File: src/rtl/io_mailbox_muldiv_pkg.sv
// ============================================================================
// io_mailbox_muldiv_pkg
// Shared encodings for the I/O mailbox multiply/divide responder.
// Revision: 1.0
// ============================================================================
`default_nettype none

package io_mailbox_muldiv_pkg;

   typedef logic [1:0] op_t;

   localparam op_t OP_MULU = 2'b00;
   localparam op_t OP_DIVU = 2'b01;

   typedef enum logic [1:0] {
      S_IDLE = 2'd0,
      S_CALC = 2'd1,
      S_DONE = 2'd2
   } state_t;

   localparam int ST_ACK   = 0;
   localparam int ST_BUSY  = 1;
   localparam int ST_ERR   = 2;
   localparam int ST_OP_LO = 3;
   localparam int ST_OP_HI = 4;

   // Encodings 10 and 11 are reserved; only the upper op bit distinguishes them.
   function automatic logic op_reserved(input op_t op);
      return op[1];
   endfunction

endpackage

`default_nettype wire

File: src/rtl/io_mailbox_muldiv_if.sv
// ============================================================================
// io_mailbox_muldiv_if
// Mailbox bus between the CPU I/O ports and the multiply/divide responder.
// Revision: 1.0
// ============================================================================
`default_nettype none

interface io_mailbox_muldiv_if #(
   parameter int WIDTH = 32
);
   logic [31:0]      cmd;
   logic [WIDTH-1:0] opa;
   logic [WIDTH-1:0] opb;
   logic [31:0]      status;
   logic [WIDTH-1:0] result;

   modport master (
      output cmd, opa, opb,
      input  status, result
   );

   modport slave (
      input  cmd, opa, opb,
      output status, result
   );
endinterface

`default_nettype wire

File: src/rtl/io_muldiv_core.sv
// ============================================================================
// io_muldiv_core
// Iterative unsigned multiply (shift-add) / divide (restoring), one step per edge.
// Revision: 1.0
// ============================================================================
`default_nettype none

module io_muldiv_core #(
   parameter int WIDTH = 32
) (
   input  wire logic             clock,
   input  wire logic             reset,
   input  wire logic             i_start,
   input  wire logic             i_step,
   input  wire logic             i_div,
   input  wire logic [WIDTH-1:0] i_opa,
   input  wire logic [WIDTH-1:0] i_opb,
   output logic      [WIDTH-1:0] o_hi,
   output logic      [WIDTH-1:0] o_lo
);

   logic [2*WIDTH-1:0] r_acc;
   logic [WIDTH-1:0]   r_b;
   logic               r_div;

   logic [WIDTH:0]     w_mul_sum;
   logic [2*WIDTH-1:0] w_mul_next;
   logic [WIDTH:0]     w_div_shift;
   logic               w_div_ge;
   logic [WIDTH-1:0]   w_div_rem;
   logic [2*WIDTH-1:0] w_div_next;

   // Multiply: acc = {partial, multiplier}; add multiplicand into the top half, shift right.
   assign w_mul_sum  = {1'b0, r_acc[2*WIDTH-1:WIDTH]} + (r_acc[0] ? {1'b0, r_b} : '0);
   assign w_mul_next = {w_mul_sum, r_acc[WIDTH-1:1]};

   // Divide: acc = {rem, quot}; shift one dividend bit into rem and try to subtract.
   assign w_div_shift = r_acc[2*WIDTH-1:WIDTH-1];
   assign w_div_ge    = (w_div_shift >= {1'b0, r_b});
   assign w_div_rem   = w_div_shift[WIDTH-1:0] - r_b;
   assign w_div_next  = {(w_div_ge ? w_div_rem : w_div_shift[WIDTH-1:0]),
                         r_acc[WIDTH-2:0], w_div_ge};

   always_ff @(posedge clock) begin
      if (reset) begin
         r_acc <= '0;
         r_b   <= '0;
         r_div <= 1'b0;
      end else if (i_start) begin
         r_div <= i_div;
         r_acc <= {{WIDTH{1'b0}}, (i_div ? i_opa : i_opb)};
         r_b   <= i_div ? i_opb : i_opa;
      end else if (i_step) begin
         r_acc <= r_div ? w_div_next : w_mul_next;
      end
   end

   assign o_hi = r_acc[2*WIDTH-1:WIDTH];
   assign o_lo = r_acc[WIDTH-1:0];

endmodule

`default_nettype wire

File: src/rtl/io_mailbox_muldiv.sv
// ============================================================================
// io_mailbox_muldiv
// Toggle-handshake responder: reads cmd/opa/opb, runs mul/div, reports status/result.
// Revision: 1.0
// ============================================================================
`default_nettype none

module io_mailbox_muldiv
   import io_mailbox_muldiv_pkg::*;
#(
   parameter int WIDTH = 32
) (
   input  wire logic              clock,
   input  wire logic              reset,
   io_mailbox_muldiv_if.slave     bus
);

   localparam int              CW       = (WIDTH > 1) ? $clog2(WIDTH) : 1;
   localparam logic [CW-1:0]   CNT_LAST = CW'(WIDTH - 1);

   state_t           r_state;
   logic [CW-1:0]    r_cnt;
   op_t              r_op;
   logic             r_seq;
   logic             r_fault;
   logic             r_fault_dz;
   logic             r_ack;
   logic             r_busy;
   logic             r_err;
   op_t              r_last_op;
   logic [WIDTH-1:0] r_res_hi;
   logic [WIDTH-1:0] r_res_lo;

   logic             w_load;
   op_t              w_cmd_op;
   logic [WIDTH-1:0] w_core_hi;
   logic [WIDTH-1:0] w_core_lo;
   logic             w_unused;

   assign w_cmd_op = bus.cmd[2:1];
   assign w_load   = (r_state == S_IDLE) && (bus.cmd[0] != r_ack);
   assign w_unused = &{1'b0, bus.cmd[31:4]};

   io_muldiv_core #(.WIDTH(WIDTH)) u_core (
      .clock   (clock),
      .reset   (reset),
      .i_start (w_load),
      .i_step  (r_state == S_CALC),
      .i_div   (w_cmd_op == OP_DIVU),
      .i_opa   (bus.opa),
      .i_opb   (bus.opb),
      .o_hi    (w_core_hi),
      .o_lo    (w_core_lo)
   );

   always_ff @(posedge clock) begin
      if (reset) begin
         r_state    <= S_IDLE;
         r_cnt      <= '0;
         r_op       <= OP_MULU;
         r_seq      <= 1'b0;
         r_fault    <= 1'b0;
         r_fault_dz <= 1'b0;
         r_ack      <= 1'b0;
         r_busy     <= 1'b0;
         r_err      <= 1'b0;
         r_last_op  <= OP_MULU;
         r_res_hi   <= '0;
         r_res_lo   <= '0;
      end else begin
         case (r_state)
            S_IDLE: begin
               if (w_load) begin
                  r_seq  <= bus.cmd[0];
                  r_op   <= w_cmd_op;
                  r_busy <= 1'b1;
                  r_cnt  <= CNT_LAST;
                  if (op_reserved(w_cmd_op)) begin
                     r_fault    <= 1'b1;
                     r_fault_dz <= 1'b0;
                     r_state    <= S_DONE;
                  end else if ((w_cmd_op == OP_DIVU) && (bus.opb == '0)) begin
                     r_fault    <= 1'b1;
                     r_fault_dz <= 1'b1;
                     r_state    <= S_DONE;
                  end else begin
                     r_fault    <= 1'b0;
                     r_fault_dz <= 1'b0;
                     r_state    <= S_CALC;
                  end
               end
            end
            S_CALC: begin
               if (r_cnt == '0) begin
                  r_state <= S_DONE;
               end else begin
                  r_cnt <= r_cnt - 1'b1;
               end
            end
            S_DONE: begin
               r_ack     <= r_seq;
               r_busy    <= 1'b0;
               r_err     <= r_fault;
               r_last_op <= r_op;
               if (!r_fault) begin
                  r_res_hi <= w_core_hi;
                  r_res_lo <= w_core_lo;
               end else if (r_fault_dz) begin
                  // The core was loaded but never stepped, so its low half still holds the dividend.
                  r_res_hi <= w_core_lo;
                  r_res_lo <= '1;
               end
               r_state <= S_IDLE;
            end
            default: r_state <= S_IDLE;
         endcase
      end
   end

   always_comb begin
      bus.status                   = '0;
      bus.status[ST_ACK]           = r_ack;
      bus.status[ST_BUSY]          = r_busy;
      bus.status[ST_ERR]           = r_err;
      bus.status[ST_OP_HI:ST_OP_LO] = r_last_op;
   end

   assign bus.result = bus.cmd[3] ? r_res_hi : r_res_lo;

endmodule

`default_nettype wire

File: src/flat_wrapper.sv
// flat-port wrapper written by rule: the top's interface ports become plain ports
module io_mailbox_muldiv_flat import io_mailbox_muldiv_pkg::*;
#(
   parameter int WIDTH = 32
)
  (clock, reset, bus_cmd, bus_opa, bus_opb, bus_status, bus_result);
  io_mailbox_muldiv_if #(.WIDTH(WIDTH)) bus_i ();
  input  wire logic clock;
  input  wire logic reset;
  input wire logic [$bits(bus_i.cmd)-1:0] bus_cmd;
  input wire logic [$bits(bus_i.opa)-1:0] bus_opa;
  input wire logic [$bits(bus_i.opb)-1:0] bus_opb;
  output wire logic [$bits(bus_i.status)-1:0] bus_status;
  output wire logic [$bits(bus_i.result)-1:0] bus_result;
  assign bus_i.cmd = bus_cmd;
  assign bus_i.opa = bus_opa;
  assign bus_i.opb = bus_opb;
  assign bus_status = bus_i.status;
  assign bus_result = bus_i.result;
  io_mailbox_muldiv #(.WIDTH(WIDTH)) u_core (.clock(clock), .reset(reset), .bus(bus_i));
endmodule
File: config.mk
export PLATFORM = ihp-sg13g2
export DESIGN_NAME = io_mailbox_muldiv_flat
export DESIGN_NICKNAME = d
export VERILOG_FILES = /design/src/rtl/io_mailbox_muldiv_pkg.sv /design/src/rtl/io_mailbox_muldiv_if.sv /design/src/rtl/io_muldiv_core.sv /design/src/rtl/io_mailbox_muldiv.sv /design/src/flat_wrapper.sv
export SDC_FILE = /design/constraint.sdc
export NUM_CORES = 1
export LEC_CHECK = 0
export BUFFER_PORTS_ARGS = -buffer_cell sg13g2_buf_4
export CORE_AREA = 20 20 216 268
export CTS_CLUSTER_SIZE = 7
export DETAILED_ROUTE_END_ITERATION = 12
export DIE_AREA = 0 0 236 288
export PLACE_DENSITY_LB_ADDON = 0.15
export SYNTH_ARGS = -nofsm -noshare
export SYNTH_HDL_FRONTEND = slang
export SYNTH_HIERARCHICAL = 1
export SYNTH_SLANG_ARGS = --single-unit
File: constraint.sdc
create_clock -name clock -period 2.4 [get_ports clock]
set_input_delay 0.48 -clock clock [delete_from_list [all_inputs] [get_ports clock]]
set_output_delay 0.48 -clock clock [all_outputs]
set_load 0.01 [all_outputs]
==> results of run 1 <==
==> cells by family after synthesis <==
logic type | count (synthesis) | synth area share (%)
AOI/OAI and AO/OA | 409 | 14.64
xor gates and xnor gates | 94 | 4.809
buffers and inverters | 323 | 11.02
DFF | 178 | 30.73
muxes | 134 | 8.569
other | 3 | 0.07674
and+or+nand+nor | 1008 | 30.15
==> synth_stat cells, types with 26 or more instances <==
library cell	instances
buf_1	160
buf_2	46
nand3_1	81
xor2_1	30
or2_1	27
mux2_1	134
a21o_1	26
nand2_1	160
nand2b_1	77
a221oi_1	41
nor2b_1	43
inv_1	57
buf_4	29
nor3_1	138
xnor2_1	64
nor2_1	366
dfrbpq_1	178
o21ai_1	151
a21oi_1	137
a22oi_1	46
==> metrics by stage <==
stage          std cells  power [mW]  area [um2]
4_1_cts             2570       9.843       32590
3_5_place_dp        2505       6.823       31000
2_1_floorplan       2351       6.272       29840
3_3_place_gp        2505       6.761       31000
5_1_grt             2593       10.33       32940
6_report            2593       9.937       32940
==> per-layer routing <==
metal / track usage, % / vias to the layer above / wire, um
Metal1: - / 8065 / -
Metal2: 32.26 / 7351 / 34650
Metal3: 19.17 / 750 / 28150
Metal4: 0.8641 / 6 / 4774
Metal5: 0 / - / 35
==> what timing repair did <==
action	in CTS	in global routing
hold buffers	0	0
cloned	0	0
pin swaps	2	42
resized for setup	0	40
setup endpoints to repair	1	32
setup buffers	2	24
==> worst max-delay path: stages, from the launching register on <==
cell,delay [ps]
dfrbpq_2,230
nand2b_2,120
nand4_1,160
o21ai_1,210
a221oi_1,130
buf_2,120
a21o_2,150
o21ai_1,160
a21o_2,170
a21o_1,130
a21oi_2,100
buf_2,110
nor2_2,130
buf_2,130
nand4_1,100
and4_1,120
==> cell type report <==
class,count,area share (%)
clock buffers,49,4.566
clock inverters,14,0.2314
inverters,59,1.030
multi-input cells,1645,50.36
flip-flops and latches,178,26.54
tie cells,205,4.517
repair buffers,443,12.76
==> sequential cells by signal, indices dropped and copies added, names as in the netlist, 2 cells and up <==
register / count
u_core/u_core/r_acc: 64
u_core/r_res_hi: 32
u_core/r_res_lo: 32
u_core/u_core/r_b: 32
u_core/r_cnt: 5
u_core/r_last_op: 2
u_core/r_op: 2
u_core/r_state: 2
==> power by group <==
| group | internal [mW] | switching (mW) |
|---|---|---|
| clock | 2.00 | 1.02 |
| combinational | 0.976 | 1.33 |
| sequential | 4.41 | 0.206 |
| total | 7.38 | 2.55 |
==> worst paths after layout <==
| kind | end | slack, ps | depth (start not counted) |
|---|---|---|---|
| max reg2reg | u_core/u_core/r_acc[55] | 20 | 15 |
| min reg2reg | u_core/r_busy | 300 | 2 |
| max | u_core/u_core/r_acc[55] | 20 | 15 |
| min | u_core/r_res_hi[17] | 260 | 2 |
==> out/qor.txt, run 1 <==
outcome -> complete, but fails checks
failing checks -> max-fanout violations
clock latency on the worst-skew pair -> 380 ps
GRT Total Usage -> 12.75%
die area -> 0.06797 mm2
RSZ-0062 raised after global routing -> yes
final hold violations -> 0
Worst Path Arrival -> 2640 ps
post-synth top area share -> 30.73%
mapped cell area -> 0.02838 mm2
GP Congestion -> 0.4795
worst slew pin tran -> 509.1 ps
max-fanout violation count -> 1
initial antenna violation count -> 0
CTS Buf Count -> 49
first-pass GRT wire length -> 102800 um
Total Wirelength -> 67610 um
core area -> 0.04738 mm2
Iter 0 DRT Violations -> 1221
maxcap violations -> 0
CTS tree -> done
Port Buffers -> 106
Critical Path RT -> 2660 ps
critical path class -> flop to flop
Final setup violation count -> 0
Top FF cell, synth -> dfrbpq_1
gr ovfl total -> 0
HP Start -> reset
DRT antenna net count -> 0
clk slew on worst S/H paths -> 30 ps
Max Slew Vio Count -> 0
clk sink count -> 178
Root Driver -> buf_8
WL/cell -> 26.07 um
Clock Skew -> 9.674 ps
first-pass detailed-route iteration total -> 5
FILL cells -> 2392
Crit. Startpoint -> u_core/u_core/r_b[9]
Multi-input gate area -> 0.01659 mm2
worst-path fanout max -> 7
worst-case clock buffer depth -> 3
final net count -> 2679
share of cells above drive strength 1 -> 10.07%
worst hold-check path type -> primary input to flop
peak supply drop -> 7.352 mV
Post-Syn Area per Cell -> 13.20 um2
Gate Count Post-Synth -> 2149
Die X -> 236 um
sequential fraction of the synthesis area -> 30.73%
Synth area leaders -> dfrbpq_1 (31%), nor2_1 (9.4%), mux2_1 (8.6%)
Initial Utilization -> 59.89%
critical path endpoint category -> flop
Syn. warnings -> 5
FF+latch count, synth -> 178
pwr/cell area -> 301.7 mW/mm2
Worst Setup Slack, final -> 23.91 ps
Die H -> 288 um
I/O Pins -> 162
pre-CTS setup slack -> -1.972 ps
cell leakage power -> 1082 nW
Cell variety after synth -> 42
DRC -> 0
Min Hold Slack -> 264.6 ps
diode count -> 0
Synth-to-Final Area Change -> 16.08%
Sequential Area -> 0.008742 mm2
Slew headroom -> 79.70%
# Taps -> 0
Fin Setup TNS -> 0 ps
vias per inst -> 6.237
via count of the routed design -> 16170
Fmax achieved -> 0.4209 GHz
commonest non-fill, non-tap cells in the layout -> nor2_1 (366), buf_1 (288), tiehi (178), dfrbpq_1 (166), nand2_1 (160)
r2r startpoint -> u_core/u_core/r_b[9]
Final Util -> 69.52%
hpwl dp -> 54320 um
Final period util -> 99.00%
largest area contributor in the netlist -> dfrbpq_1
vias in the first global route -> 15270
Row Count -> 64
min cycle time layout -> 2376 ps
Worst setup SP type -> flop
most common cell after layout, fill and taps aside -> nor2_1
H-tree levels -> 5
largest net degree at the start of global routing -> 17
(Power assumes the default switching activity.)
==> run 2: changes to the inputs <==
--- a/config.mk
+++ b/config.mk
@@ -6,10 +6,10 @@
 export NUM_CORES = 1
 export LEC_CHECK = 0
 export BUFFER_PORTS_ARGS = -buffer_cell sg13g2_buf_4
-export CORE_AREA = 20 20 216 268
+export CORE_AREA = 20 20 218 270
 export CTS_CLUSTER_SIZE = 7
 export DETAILED_ROUTE_END_ITERATION = 12
-export DIE_AREA = 0 0 236 288
+export DIE_AREA = 0 0 238 290
 export PLACE_DENSITY_LB_ADDON = 0.15
 export SYNTH_ARGS = -nofsm -noshare
 export SYNTH_HDL_FRONTEND = slang
==> run 2 against run 1 <==
The flow still finishes with violations (max-fanout violations). Register-to-register slack about the same. Non-clock buffer count up 2. Total power up 0.56%. Final cell count about the same. Count of clock-buffer cells in the layout unchanged. Flip-flop and latch count unchanged. Cell area up 0.15%. Combinational power about the same. Die area up 1.5%. Clock skew up 2.4 ps. Setup slack better by 9.5 ps. Critical path type unchanged. Largest power group unchanged. Highest routed layer unchanged.
==> out/qor.txt, run 2 (synthesized netlist as in run 1, its figures left out) <==
outcome -> complete, but fails checks
failing checks -> max-fanout violations
clk slew on worst S/H paths -> 40 ps (about the same)
total power draw -> 9.993 mW (+0.56%)
GRT Total Usage -> 12.71% (-0.039 points)
first-pass detailed-route iteration total -> 5 (unchanged)
max reg flops -> 64 (unchanged)
DRT antenna net count -> 0 (unchanged)
vias per inst -> 6.228 (-0.14%)
peak supply drop -> 7.511 mV (+2.2%)
WL/cell -> 26.47 um (+1.5%)
critical path class -> flop to flop
diode count -> 0 (unchanged)
CTS Buf Count -> 49 (unchanged)
commonest non-fill, non-tap cells in the layout -> nor2_1 (366), buf_1 (290), tiehi (178), dfrbpq_1 (169), nand2_1 (160)
initial antenna violation count -> 0 (unchanged)
Total Wirelength -> 68690 um (+1.6%)
Max Slew Vio Count -> 0 (unchanged)
gr ovfl total -> 0 (unchanged)
Iter 0 DRT Violations -> 1172 (-4.0%)
Die H -> 290 um (+0.69%)
Root Driver -> buf_8
worst-path fanout max -> 5 (-2)
Port Buffers -> 106 (unchanged)
RSZ-0062 raised after global routing -> yes
Multi-input gate area -> 0.01659 mm2 (about the same)
CTS tree -> done
I/O Pins -> 162 (unchanged)
min cycle time layout -> 2367 ps (-9.515 ps)
Fin Setup TNS -> 0 ps (unchanged)
most common cell after layout, fill and taps aside -> nor2_1
Final period util -> 98.61% (-0.40 points)
Sequential Area -> 0.008736 mm2 (about the same)
maxcap violations -> 0 (unchanged)
Area after DPL -> 0.03107 mm2 (+0.25%)
Clock Skew -> 12.08 ps (+2.406 ps)
share of cells above drive strength 1 -> 10.02% (-0.046 points)
cell leakage power -> 1131 nW (+4.6%)
Fmax achieved -> 0.4226 GHz (+0.40%)
max-fanout violation count -> 1 (unchanged)
pwr/cell area -> 302.9 mW/mm2 (+0.41%)
Final Util -> 67.89% (-1.6 points)
Min Hold Slack -> 255.2 ps (-9.354 ps)
Initial Utilization -> 58.40% (-1.5 points)
Critical Path RT -> 2630 ps (-30 ps)
Worst setup SP type -> flop
worst hold-check path type -> primary input to flop
H-tree levels -> 5 (unchanged)
die area -> 0.06902 mm2 (+1.5%)
GP Congestion -> 0.5202 (+8.5%)
Slew headroom -> 80.71% (+1.0 points)
final instance area -> 0.03299 mm2 (+0.15%)
first-pass GRT wire length -> 103400 um (+0.58%)
Worst Path Arrival -> 2600 ps (-40 ps)
clk sink count -> 178 (unchanged)
hpwl dp -> 54510 um (+0.36%)
# Taps -> 0 (unchanged)
critical path endpoint category -> flop
FILL cells -> 2579 (+7.8%)
clock latency on the worst-skew pair -> 380 ps (about the same)
core area -> 0.04859 mm2 (+2.6%)
Row Count -> 65 (+1.6%)
final hold violations -> 0 (unchanged)
worst slew pin tran -> 483.6 ps (-25.50 ps)
via count of the routed design -> 16160 (-0.062%)
worst-case clock buffer depth -> 3 (unchanged)
DRC -> 0 (unchanged)
vias in the first global route -> 15160 (-0.69%)
Synth-to-Final Area Change -> 16.25%
Largest Register -> u_core/u_core/r_acc
Final setup violation count -> 0 (unchanged)
largest net degree at the start of global routing -> 17 (unchanged)
final net count -> 2681 (+0.075%)
Die X -> 238 um (+0.85%)
## run 2: repair_timing
item	4_1_cts	5_1_grt
endpoints found under the hold margin	0	0
setup buffers	2	19
resized for setup	0	37
hold buffers	0	0
setup endpoints to repair	1	32
pin swaps	1	26
cloned	0	0
## run 2: worst max-delay path, stage by stage, from the launching register on
cell	delay (ps)
dfrbpq_1	240
nand2b_2	140
nand4_1	140
o21ai_1	220
a221oi_1	170
a21o_2	180
o21ai_1	190
a21o_2	190
a21o_1	130
a21oi_2	120
buf_1	110
nor2_2	140
o21ai_1	90
a221oi_1	160
## run 2: path summary, 6_finish.rpt
kind / endpoint / startpoint / slack (ps) / cells past startpoint
setup / recovery: u_core/u_core/r_acc[0] / u_core/u_core/r_b[9] / 30 / 13
hold / removal: u_core/u_core/r_acc[30] / reset / 260 / 2
setup reg to reg: u_core/u_core/r_acc[0] / u_core/u_core/r_b[9] / 30 / 13
hold reg to reg: u_core/r_last_op[1] / u_core/r_op[1] / 300 / 2
## run 2: layout make-up
| type | instances | area share, % |
|---|---|---|
| flip-flops and latches | 178 | 26.48 |
| inverters | 59 | 1.034 |
| multi-input cells | 1645 | 50.29 |
| clock buffers | 49 | 4.560 |
| repair buffers | 445 | 12.89 |
| clock inverters | 14 | 0.2310 |
| tie cells | 205 | 4.510 |
## run 2: through the flow
stage                     setup WS (ps)  instances
after floorplan                   215.4       2351
after global placement            123.1       2512
after detailed placement          14.20       2512
after CTS                         22.04       2577
after global routing             -103.6       2595
final                             33.43       2595
## run 2: metal layers
layer | vias to the layer above | wire length (um) | global-route usage [%]
Metal1 | 8068 | - | -
Metal2 | 7321 | 34500 | 32.38
Metal3 | 761 | 28990 | 19.26
Metal5 | - | 83 | 0
Metal4 | 12 | 5125 | 0.7419
## run 2: where the power goes
part	switching, mW	internal (mW)
logic	1.33	0.985
registers	0.211	4.41
clock network	1.06	2.00
==> run 3: changes to the inputs <==
--- a/config.mk
+++ b/config.mk
@@ -5,11 +5,13 @@
 export SDC_FILE = /design/constraint.sdc
 export NUM_CORES = 1
 export LEC_CHECK = 0
+export ABC_AREA = 1
 export BUFFER_PORTS_ARGS = -buffer_cell sg13g2_buf_4
-export CORE_AREA = 20 20 218 270
-export CTS_CLUSTER_SIZE = 7
+export CAP_MARGIN = 40
+export CORE_AREA = 20 20 200 248
+export CTS_CLUSTER_SIZE = 4
 export DETAILED_ROUTE_END_ITERATION = 12
-export DIE_AREA = 0 0 238 290
+export DIE_AREA = 0 0 220 268
 export PLACE_DENSITY_LB_ADDON = 0.15
 export SYNTH_ARGS = -nofsm -noshare
 export SYNTH_HDL_FRONTEND = slang
==> run 3 against run 2 <==
The run ends with max-fanout violations, negative setup slack unresolved. Clock power barely moved. First-iteration DRC count up 5.1%. Register-to-register slack got worse by 1100 ps. Critical endpoint is now u_core/u_core/r_acc[34]. Via count fell by 6.6%. Setup slack worse by 1100 ps. Worst hold slack gained 39 ps. Core utilization rose by 8.7 points. Combinational power is 20% higher. Critical path depth is 26 higher. Cell area fell by 7.1%. Largest power group unchanged. Die area decreased by 15%.
==> out/qor.txt, run 3 <==
outcome -> complete, but fails checks
failing checks -> max-fanout violations, negative setup slack
DRT antenna net count -> 0 (unchanged)
clk slew on worst S/H paths -> 30 ps (about the same)
worst-case clock buffer depth -> 3 (unchanged)
CP peak stage delay -> 220 ps (-20 ps)
I/O Pins -> 162 (unchanged)
worst-path fanout max -> 5 (unchanged)
Synth area leaders -> dfrbpq_1 (37%), o21ai_1 (9.8%), a21oi_1 (9.4%)
Min Hold Slack -> 293.8 ps (+38.53 ps)
Max Slew Vio Count -> 0 (unchanged)
internal cell power -> 7.726 mW (+4.6%)
Synth-to-Final Area Change -> 30.01%
mapped cell area -> 0.02358 mm2 (-17%)
Reg2Reg Capture Point -> u_core/u_core/r_acc[34]
CP max stage cell -> dfrbpq_2
CTS Buf Count -> 49 (unchanged)
diode count -> 0 (unchanged)
CTS tree -> done
placed cells -> 2441 (-2.8%)
Cell variety after synth -> 36 (-14%)
WHS Endpoint -> u_core/r_last_op[0]
sequential share of power -> 45.6% (-0.6 points)
r2r startpoint -> u_core/u_core/r_acc[33]
non-filler cells, final -> 2593 (-0.077%)
worst hold-check path type -> flop to flop
Post-Syn Area per Cell -> 12.30 um2 (-6.9%)
H-tree levels -> 5 (unchanged)
post-synth top area share -> 36.99% (+6.3 points)
largest net degree at the start of global routing -> 17 (unchanged)
Initial Utilization -> 58.89% (+0.49 points)
Port Buffers -> 106 (unchanged)
Row Count -> 59 (-9.2%)
Die X -> 220 um (-7.6%)
largest area contributor in the netlist -> dfrbpq_1
cts hold-fix bufs -> 0 (unchanged)
RSZ-0062 raised after global routing -> yes
final net count -> 2679 (-0.075%)
core area -> 0.04004 mm2 (-18%)
clock latency on the worst-skew pair -> 370 ps (about the same)
Top FF cell, synth -> dfrbpq_1
cells on worst reg2reg path -> 39 (+26)
clk sink count -> 178 (unchanged)
r2r setup slk -> -1050 ps (-1080 ps)
commonest non-fill, non-tap cells in the layout -> buf_1 (420), inv_1 (262), o21ai_1 (254), nand2_1 (242), a21oi_1 (230)
cell leakage power -> 782.8 nW (-31%)
Fmax achieved -> 0.2899 GHz (-31%)
Die H -> 268 um (-7.6%)
Syn. warnings -> 5 (unchanged)
WL/cell -> 22.95 um (-13%)
critical path class -> flop to flop
vias in the first global route -> 13750 (-9.3%)
Final setup violation count -> 33 (+33)
Total Wirelength -> 59500 um (-13%)
most common cell after layout, fill and taps aside -> buf_1
worst slew pin tran -> 363.3 ps (-120.3 ps)
max-fanout violation count -> 1 (unchanged)
final hold violations -> 0 (unchanged)
Gate Count Post-Synth -> 1917 (-11%)
Worst Path Arrival -> 3690 ps (+1090 ps)
Final period util -> 143.7% (+45 points)
vias per inst -> 5.824 (-6.5%)
hpwl dp -> 45360 um (-17%)
first-pass detailed-route iteration total -> 5 (unchanged)
# Taps -> 0 (unchanged)
share of cells above drive strength 1 -> 12.38% (+2.4 points)
Clk pwr share -> 28.4% (-2.3 points)
GRT Total Usage -> 12.66% (-0.051 points)
Synth top cells by count -> nand2_1 (278), o21ai_1 (254), inv_1 (248), a21oi_1 (245), dfrbpq_1 (178)
GP Congestion -> 0.5421 (+4.2%)
DRC -> 0 (unchanged)
Largest Register -> u_core/u_core/r_acc
peak supply drop -> 9.569 mV (+27%)
Critical Path RT -> 2650 ps (+20 ps)
min cycle time layout -> 3449 ps (+1082 ps)
most used standard cell by instance count after synthesis -> nand2_1
Final Util -> 76.56% (+8.7 points)
max reg flops -> 64 (unchanged)
pwr/cell area -> 349.1 mW/mm2 (+15%)
first-pass GRT wire length -> 88590 um (-14%)
Switch Pwr -> 2.975 mW (+14%)
maxcap violations -> 0 (unchanged)
Worst Setup Slack, final -> -1049 ps (-1082 ps)
sw frac -> 27.80% (+1.8 points)
Min-Delay Path Depth -> 2 (unchanged)
via count of the routed design -> 15100 (-6.6%)
FF+latch count, synth -> 178 (unchanged)
Root Driver -> buf_8
Worst setup SP type -> flop
Comb pwr share -> 26.0% (+2.9 points)
gr ovfl total -> 0 (unchanged)
initial antenna violation count -> 0 (unchanged)
critical path endpoint category -> flop
Slew headroom -> 85.51% (+4.8 points)
sequential fraction of the synthesis area -> 36.99% (+6.3 points)
CP most frequent cell -> buf_1
Iter 0 DRT Violations -> 1232 (+5.1%)
die area -> 0.05896 mm2 (-15%)
Clock Skew -> 8.002 ps (-4.078 ps)
HP Start -> u_core/r_op[0]
## run 3: stage by stage
step	power, mW	setup WS [ps]	instance area (um2)	setup TNS, ps
2_1_floorplan	6.537	-351.7	25200	-8172
3_3_place_gp	7.307	-530.0	28020	-13940
3_5_place_dp	7.387	-630.1	28020	-17660
4_1_cts	10.50	-613.3	29920	-15530
5_1_grt	11.15	-1148	30650	-28580
6_report	10.70	-1049	30650	-22240
## run 3: cell families after synthesis
family | synth area share [%]
simple gates | 24.97
compound gates | 23.71
buf+inv | 12.13
flops | 36.99
xor+xnor | 2.032
other cells | 0.09235
mux | 0.07696
## run 3: cell type report
type	instances	area, um2
clock buffer	49	1504
clock inverter	14	76.20
fill	1823	9386
inverter	262	1497
multi-input combinational	1330	12270
sequential	178	8727
tie	205	1488
timing repair buffer	555	5091
## run 3: worst max-delay path: cells and delay by family, from the launching register on
kind,cells,cell delay (ps)
buffers and inverters,35,2650
XOR/XNOR,2,280
flip-flops,1,220
AO/OA/AOI/OAI,2,170
## run 3: power by group through the flow
stage / logic, mW / clock network, mW / registers [mW]
after detailed placement: 2.48 / 0 / 4.90
final: 2.78 / 3.04 / 4.88
after global routing: 3.07 / 3.17 / 4.92
after global placement: 2.41 / 0 / 4.89
after CTS: 2.59 / 3.04 / 4.87
after floorplan: 1.73 / 0 / 4.81
## run 3: worst max-delay path by stage
stage,from,end,cells after the start
after floorplan,u_core/u_core/r_acc[0],u_core/u_core/r_acc[62],36
after global placement,u_core/u_core/r_acc[0],u_core/u_core/r_acc[63],33
after detailed placement,u_core/u_core/r_acc[0],u_core/u_core/r_acc[63],34
after CTS,u_core/u_core/r_acc[0],u_core/u_core/r_acc[63],34
after global routing,u_core/u_core/r_acc[33],u_core/u_core/r_acc[34],39
final,u_core/u_core/r_acc[33],u_core/u_core/r_acc[34],39
## run 3: per-layer routing
layer | track usage (%) | wire length, um | vias up | share of wire, %
Metal1 | - | - | 7567 | -
Metal2 | 33.32 | 30000 | 6709 | 50
Metal3 | 17.92 | 22980 | 795 | 39
Metal4 | 1.184 | 6435 | 30 | 11
Metal5 | 0 | 93 | - | 0.16
## run 3: what timing repair did
| item | CTS | global route |
|---|---|---|
| pin swaps | 12 | 35 |
| endpoints found under the setup margin | 33 | 33 |
| resized for setup | 24 | 42 |
| setup buffers | 23 | 70 |
